### src/rtl/seq_det_pkg.sv
// Shared definitions for the two-source sequence detector arbiter.
package seq_det_pkg;

  typedef enum logic [1:0] {
    IDLE = 2'd0,
    RUN0 = 2'd1,
    RUN1 = 2'd2
  } state_e;

  localparam logic [31:0] DEFAULT_PATTERN = 32'h43444143;

  localparam logic SRC0 = 1'b0;
  localparam logic SRC1 = 1'b1;

endpackage

### src/rtl/seq_det_core.sv
// Byte-stream pattern detector: a 32-bit window that shifts one byte in at the
// LSB per accepted byte, with a match flag that follows the accepting cycle.
module seq_det_core
  import seq_det_pkg::*;
#(
  parameter logic [31:0] PATTERN = DEFAULT_PATTERN
) (
  input  logic       clk,
  input  logic       rst,
  input  logic       clear_i,
  input  logic       shift_en_i,
  input  logic [7:0] byte_i,
  output logic       match_o
);

  logic [31:0] window_q, window_d;
  logic        armed_q;

  // Next window: cleared when a new frame is granted, otherwise shift in the accepted byte.
  always_comb begin
    window_d = window_q;
    if (clear_i) begin
      window_d = '0;
    end else if (shift_en_i) begin
      window_d = {window_q[23:0], byte_i};
    end
  end

  // Window register plus a flag remembering that the previous cycle shifted a byte in.
  always_ff @(posedge clk) begin
    if (rst) begin
      window_q <= '0;
      armed_q  <= 1'b0;
    end else begin
      window_q <= window_d;
      armed_q  <= shift_en_i;
    end
  end

  // Both terms are flops, so the pulse lands the cycle after the completing byte is accepted.
  assign match_o = armed_q && (window_q == PATTERN);

endmodule

### src/rtl/seq_det_arbiter.sv
// Round-robin frame arbiter sharing one sequence detector between two byte sources.
// Optional per-source saturating match counters are built when MATCH_CNT_EN is defined.
module seq_det_arbiter
  import seq_det_pkg::*;
#(
  parameter logic [31:0] PATTERN = DEFAULT_PATTERN
`ifdef MATCH_CNT_EN
  , parameter int CNT_W = 16
`endif
) (
  input  logic       clk,
  input  logic       rst,
  input  logic [7:0] s0_data,
  input  logic       s0_valid,
  input  logic       s0_last,
  output logic       s0_ready,
  input  logic [7:0] s1_data,
  input  logic       s1_valid,
  input  logic       s1_last,
  output logic       s1_ready,
  output logic       busy,
  output logic       match,
  output logic       match_src
`ifdef MATCH_CNT_EN
  , output logic [CNT_W-1:0] cnt0,
  output logic [CNT_W-1:0] cnt1
`endif
);

  state_e     state_q, state_d;
  logic       last_q, last_d;
  logic       src_q;
  logic       accept;
  logic       owner;
  logic [7:0] byteSel;
  logic       clear;

  // Grant selection in IDLE and end-of-frame detection while a source owns the detector.
  always_comb begin
    state_d = state_q;
    last_d  = last_q;
    clear   = 1'b0;
    accept  = 1'b0;
    owner   = SRC0;
    byteSel = s0_data;
    unique case (state_q)
      IDLE: begin
        if (s0_valid && s1_valid) begin
          state_d = (last_q == SRC0) ? RUN1 : RUN0;
        end else if (s0_valid) begin
          state_d = RUN0;
        end else if (s1_valid) begin
          state_d = RUN1;
        end
        clear = (state_d != IDLE);
      end
      RUN0: begin
        accept = s0_valid;
        if (s0_valid && s0_last) begin
          state_d = IDLE;
          last_d  = SRC0;
        end
      end
      RUN1: begin
        owner   = SRC1;
        byteSel = s1_data;
        accept  = s1_valid;
        if (s1_valid && s1_last) begin
          state_d = IDLE;
          last_d  = SRC1;
        end
      end
      default: state_d = IDLE;
    endcase
  end

  // State, last-served source (reset to source 1 so source 0 wins the first tie) and match tag.
  always_ff @(posedge clk) begin
    if (rst) begin
      state_q <= IDLE;
      last_q  <= SRC1;
      src_q   <= SRC0;
    end else begin
      state_q <= state_d;
      last_q  <= last_d;
      if (accept) begin
        src_q <= owner;
      end
    end
  end

  assign s0_ready  = (state_q == RUN0);
  assign s1_ready  = (state_q == RUN1);
  assign busy      = (state_q != IDLE);
  assign match_src = src_q;

  seq_det_core #(
    .PATTERN(PATTERN)
  ) u_core (
    .clk       (clk),
    .rst       (rst),
    .clear_i   (clear),
    .shift_en_i(accept),
    .byte_i    (byteSel),
    .match_o   (match)
  );

`ifdef MATCH_CNT_EN
  localparam logic [CNT_W-1:0] CNT_ONE = {{(CNT_W-1){1'b0}}, 1'b1};

  logic [CNT_W-1:0] cnt0_q, cnt1_q;

  // Count matches per source, holding at all-ones instead of wrapping.
  always_ff @(posedge clk) begin
    if (rst) begin
      cnt0_q <= '0;
      cnt1_q <= '0;
    end else if (match) begin
      if (src_q == SRC0 && cnt0_q != '1) begin
        cnt0_q <= cnt0_q + CNT_ONE;
      end
      if (src_q == SRC1 && cnt1_q != '1) begin
        cnt1_q <= cnt1_q + CNT_ONE;
      end
    end
  end

  assign cnt0 = cnt0_q;
  assign cnt1 = cnt1_q;
`endif

endmodule

### config.mk
export PLATFORM = ihp-sg13g2
export DESIGN_NAME = seq_det_arbiter
export DESIGN_NICKNAME = d
export VERILOG_FILES = /design/src/rtl/seq_det_pkg.sv /design/src/rtl/seq_det_core.sv /design/src/rtl/seq_det_arbiter.sv
export SDC_FILE = /design/constraint.sdc
export NUM_CORES = 1
export LEC_CHECK = 0
export ABC_AREA = 1
export BUFFER_PORTS_ARGS = -buffer_cell sg13g2_buf_2
export CAP_MARGIN = 20
export CORE_ASPECT_RATIO = 1.2
export CORE_UTILIZATION = 39
export CTS_CLUSTER_DIAMETER = 100
export DETAILED_ROUTE_END_ITERATION = 10
export GPL_TIMING_DRIVEN = 0
export SLEW_MARGIN = 20
export SYNTH_ARGS = -nofsm -noshare
export SYNTH_HDL_FRONTEND = slang
export SYNTH_SLANG_ARGS = --single-unit
export TNS_END_PERCENT = 10
### constraint.sdc
create_clock -name clk -period 1.2 [get_ports clk]
set_clock_uncertainty 0.2 [all_clocks]
set_input_delay 0 -clock clk [delete_from_list [all_inputs] [get_ports clk]]
set_output_delay 0 -clock clk [all_outputs]
set_load 0.005 [all_outputs]
==> reports/metrics.cfg, run 1 <==
[global_routing]
grt_pass1_wl_um=13600
grt_overflow=0
track_usage_pct=6.91
grt_antenna_before_repair=0
grt_max_degree=9
grt_pass1_vias=2094

[placed_design]
gp_congestion=0.479
dp_hpwl_um=6030
placed_cells=375
port_buffers=26
pre_cts_ws_ns=-0.342

[synthesis]
syn_avg_cell_area_um2=13.2
synth_commonest_cells=80 x nor2_1, 44 x nand2_1, 38 x inv_1
yosysTopAreaCellShare_pct=46.1
synthCells=297
synthFlopType=dfrbpq_1
synth_top_area_cell=dfrbpq_1
yosysMostFrequentCell=nor2_1
synth.distinct_cells=20
syn_area_um2=3930
synth-seq-cells=37
ys_top_cells_by_area=dfrbpq_1 46%, nor2_1 15%, nand2_1 8.1%
seq_area_frac_synth_pct=46.1
yosys_warnings=1

[cells_and_area]
post-route-util_pct=57.5
drive_gt1_share_pct=30.4
n_antenna_cell=0
fillers=523
syn2layout_area_growth_pct=41.1
fin_nets=436
instances_no_fill=415
multi_input_area_um2=1780
regArea_um2=1820

[die]
nWellTaps=0
fp.dieW_um=127
die_height_um=145
placementRows=28
dieArea_um2=18400
ios=27
core_area_um2=9650
initial_core_util_pct=40.8

[critical_path]
r2r-start=state_q[1]
startpoint=state_q[1]
reg2reg_to=u_core.window_q[13]
critPathArrivalTime_ns=1.15
criticalPathCategory=reg2reg
start_kind=flop
cp_data_required_time_ns=1.10
endpoint=u_core.window_q[13]
reg2reg_setup_slack_ns=-0.05
crit_fanout=8
reg2reg_depth=10
end_kind=flop

[routing]
drc=0
viasPerCell=5.14
post_drt_wl_per_cell_um=21.8
drt_iter0_markers=113
wl_um=9050
drtPass1Iterations=4
vias=2132
postRouteAntennaNets=0

[timing]
rsz0062_at_grt=true
final-hold-violation-count=0
drv_fanout=0
tightest_slew_ns=0.142
fin_crit_ns=1.25
setup_viol=31
period_share_pct=104
relSlewSlack_pct=94.3
clock.fmax_ghz=0.802
holdWs_ns=0.0254
setup_ws_ns=-0.0469
slew_violations=0
setup_tns_ns=-0.790

[clocking]
clock_path_buffers=2
clockRootBuffer=buf_4
cts_tree=built
clock_latency_ns=0.23
cts_buffers=9
cts.clk_slew.worst_paths_ns=0.04
clkSinkCount=37
h-tree-depth=3

[status]
status=finished, violations left
violations=negative setup slack

[power]
p_per_area_nw_per_um2=487
irDropWorstVdd_mv=6.08
p_leak_nw=294

[min_path]
hold_path_class=in2reg

[run]
drv_cap=0

[sequential cells by signal, summed over array words and instances, names as in the netlist]
signal,cells
u_core.armed_q,1
last_q,1
u_core.window_q,32
match_src,1
state_q,2
[worst max-delay path, stage by stage, from the launching register on]
cell	delay, ns
dfrbpq_2	0.22
inv_2	0.03
nand3_1	0.04
buf_4	0.10
buf_8	0.08
nand2_2	0.11
buf_8	0.12
buf_16	0.08
nor2_2	0.05
nor2_2	0.05
nor2_2	0.06
[repair_timing]
item / 4_1_cts / 5_1_grt
pin swaps: 4 / 11
hold buffers: 22 / 0
setup endpoints to repair: 34 / 36
gates resized for setup: 51 / 39
setup buffers: 5 / 2
endpoints found under the hold margin: 15 / 0
[cells in the final DEF (no fill, tap or decap)]
cell type,synthesis,final
a21o_1,1,1
tiehi,1,37
nor2_2,8,25
nand2_1,44,32
buf_4,3,16
a21oi_2,0,1
buf_2,6,35
nor2b_2,7,8
buf_1,3,6
nand2_2,2,14
buf_8,5,13
nor3_2,0,2
nand3_1,24,24
inv_2,2,6
o21ai_1,2,2
nor2_1,80,63
nand2b_1,2,2
buf_16,0,4
dfrbpq_1,37,35
dfrbpq_2,0,2
dlygate4sd2_1,0,2
nor2b_1,2,1
dlygate4sd3_1,0,20
a21oi_1,28,27
inv_1,38,37
[final cells by class]
| cell class | count | area share, % |
|---|---|---|
| flip-flops and latches | 37 | 32.7 |
| multi-input cells | 202 | 32.1 |
| repair buffers | 71 | 18.7 |
| tie cells | 37 | 4.84 |
| plain buffers | 16 | 4.84 |
| inverters | 40 | 4.12 |
| clock buffers | 9 | 2.35 |
| clock inverters | 3 | 0.294 |
[per-stage QoR]
stage	power, W	cell area, µm²
6_report	0.00270	5550
5_1_grt	0.00280	5550
4_1_cts	0.00265	5320
3_5_place_dp	0.00197	4550
3_3_place_gp	0.00195	4430
2_1_floorplan	0.00187	4190
[layer usage]
layer,up-vias,global-route usage [%],wire length (µm)
Metal1,1130,-,-
Metal2,940,19.5,5450
Metal3,60,9.12,3190
Metal4,2,0.201,402
Metal5,-,0,2
[worst min-delay path by stage]
stage	startpoint	endpoint	slack (ns)	cells after the start
floorplan	rst	match_src	-0.15	1
global placement	rst	match_src	-0.04	2
detailed placement	rst	match_src	-0.04	2
CTS	s1_valid	u_core.window_q[3]	0.001	7
global route	s1_valid	u_core.window_q[2]	0.04	7
finish	s1_valid	u_core.window_q[2]	0.03	7
[cell families (layout without fill, tap and decap cells)]
family,Yosys count,in the layout,synth area share [%]
AOI/OAI and AO/OA,31,31,7.24
buffers and inverters,57,139,11.7
DFF,37,37,46.1
other,1,37,0.185
and+or+nand+nor,171,171,34.8
[power breakdown]
part	switching, W	internal, W	total, W
Clock	0.000287	0.000282	0.000570
Combinational	0.000202	0.000233	0.000436
Sequential	0.00000926	0.00169	0.00170
No activity file was read; power rests on OpenSTA's default activity.
==> run 2, diff against run 1 <==
- CORE_UTILIZATION: 39 -> 40
- PLACE_DENSITY: unset -> 0.64
==> run 2 against run 1 <==
  * The run still ends with negative setup slack unresolved
  * Critical path type unchanged
  * Die area is 1.9% lower
  * Non-clock buffer count is 4 higher
  * Clock power is 2% lower
  * Highest routed layer unchanged
  * Largest power group unchanged
==> reports/metrics.cfg, run 2 (synthesis results as in run 1) <==
[clocking]
clockRootBuffer=buf_4
clock_latency_ns=0.23  ; about the same
h-tree-depth=3  ; unchanged
cts_buffers=9  ; unchanged
cts_tree=built
clkSinkCount=37  ; unchanged
clock_path_buffers=2  ; unchanged
cts.clk_slew.worst_paths_ns=0.05  ; about the same

[cells_and_area]
fin_area_um2=5600  ; +0.95%
top_regs=u_core.window_q x32, state_q x2
instances_no_fill=419  ; +0.96%
drive_gt1_share_pct=31.3  ; +0.90 points
top_register=u_core.window_q
mostFrequentLayoutCell=nor2_1
regArea_um2=1820  ; unchanged
post-route-util_pct=58.7  ; +1.2 points
multi_input_area_um2=1800  ; +0.92%
n_antenna_cell=0  ; unchanged
largest_reg_flops=32  ; unchanged
fin_nets=440  ; +0.92%
final_cell_mix=61 x nor2_1, 37 x tiehi, 36 x inv_1, 35 x buf_2, 35 x dfrbpq_1
fillers=521  ; -0.38%
syn2layout_area_growth_pct=42.4

[placed_design]
pre_cts_ws_ns=-0.378  ; -0.0352 ns
placed_area_um2=4550  ; unchanged
port_buffers=26  ; unchanged
gp_congestion=0.436  ; -9.0%
dp_hpwl_um=6050  ; +0.29%
placed_cells=375  ; unchanged

[timing]
setup_ws_ns=-0.0428  ; +0.00405 ns
drv_fanout=0  ; unchanged
clock.fmax_ghz=0.805  ; +0.33%
slew_violations=0  ; unchanged
final-hold-violation-count=0  ; unchanged
fin_crit_ns=1.24  ; -0.00405 ns
tightest_slew_ns=0.152  ; +0.00967 ns
setup_viol=10  ; -68%
rsz0062_at_grt=true
relSlewSlack_pct=93.9  ; -0.39 points
period_share_pct=104  ; -0.34 points

[power]
p_leak_nw=285  ; -3.1%
switching_share_pct=17.9  ; -0.58 points
seqPwrFrac_pct=63.2  ; +0.4 points
internal-power_w=0.00220  ; about the same
p_per_area_nw_per_um2=479  ; -1.5%
p_clk_share_pct=20.8  ; -0.3 points
irDropWorstVdd_mv=8.28  ; +36%
power_frac_comb_pct=16.0  ; about the same
p_sw_w=0.000481  ; -3.7%

[critical_path]
criticalPathCategory=reg2reg
critPathArrivalTime_ns=1.14  ; about the same
start_kind=flop
crit_fanout=8  ; unchanged
cp_data_required_time_ns=1.10  ; about the same
end_kind=flop

[status]
status=finished, violations left
violations=negative setup slack

[routing]
vias=2122  ; -0.47%
dr_wl_metal3_um=3050  ; -4.3%
post_drt_wl_per_cell_um=20.5  ; -5.9%
drt_iter0_markers=153  ; +35%
metal4_length_um=622  ; +55%
wl_um=8600  ; -5.0%
wl_metal2_um=4900  ; -10%
drc=0  ; unchanged
drtPass1Iterations=4  ; unchanged
postRouteAntennaNets=0  ; unchanged
highest_layer=Metal5
viasPerCell=5.06  ; -1.4%

[global_routing]
grt_pass1_wl_um=13500  ; -0.53%
grt_overflow=0  ; unchanged
grt_antenna_before_repair=0  ; unchanged
grt_pass1_vias=2145  ; +2.4%
track_usage_pct=7.00  ; +0.090 points
grt_max_degree=9  ; unchanged

[die]
placementRows=28  ; unchanged
core_area_um2=9550  ; -1.1%
die_height_um=144  ; -0.96%
fp.dieW_um=126  ; -0.91%
nWellTaps=0  ; unchanged
initial_core_util_pct=41.2  ; +0.43 points
dieArea_um2=18000  ; -1.9%
ios=27  ; unchanged

[run]
drv_cap=0  ; unchanged

[min_path]
hold_path_class=in2reg

==> run 2: power groups by stage <==
stage / clock network (W) / logic, W / registers, W
global placement: 0 / 0.000235 / 0.00171
global route: 0.000634 / 0.000465 / 0.00170
detailed placement: 0 / 0.000256 / 0.00171
finish: 0.000559 / 0.000429 / 0.00170
floorplan: 0 / 0.000162 / 0.00171
CTS: 0.000582 / 0.000385 / 0.00170
==> run 2: routing by layer <==
layer	global-route usage, %	up-vias
Metal4	0.599	2
Metal3	8.78	77
Metal2	20.4	906
Metal5	0	-
Metal1	-	1137
==> run 2: final cells by class <==
cell class                      count  share of cell area (%)
Clock buffer                        9                    2.33
Tie cell                           37                    4.79
Buffer                             16                    4.44
Clock inverter                      3                   0.291
Inverter                           40                    4.11
Timing Repair Buffer               75                    19.5
Sequential cell                    37                    32.4
Multi-Input combinational cell    202                    32.1
==> run 2: final timing paths <==
kind,cells past startpoint,startpoint,endpoint,slack (ns)
worst max-delay path,9,state_q[0],u_core.window_q[7],-0.04
worst min-delay path,7,s0_valid,u_core.window_q[4],0.05
worst max register to register,9,state_q[0],u_core.window_q[7],-0.04
worst min register to register,2,match_src,match_src,0.10
==> run 2: worst max-delay path, stage by stage, from the launching register on <==
cell and delay (ns):
dfrbpq_2 0.21, inv_2 0.03, nand3_1 0.04, buf_4 0.12, buf_2 0.10, buf_1 0.16
nand3_1 0.12, nand2_2 0.06, inv_2 0.03, nor2_2 0.05
==> run 2: timing repair <==
item | 4_1_cts | 5_1_grt
setup buffers | 10 | 1
pin swaps | 2 | 17
endpoints found under the hold margin | 17 | 0
endpoints found under the setup margin | 37 | 38
hold buffers | 23 | 0
gates cloned | 0 | 0
resized for setup | 48 | 46
==> run 2: stage by stage <==
step	total power, W	setup TNS, ns	hold slack [ns]
final	0.00268	-0.151	0.0541
after global placement	0.00195	0	-0.0372
after detailed placement	0.00197	-9.56	-0.0302
after CTS	0.00266	-0.147	0.0473
after global routing	0.00280	-2.93	0.0688
after floorplan	0.00187	0	-0.147
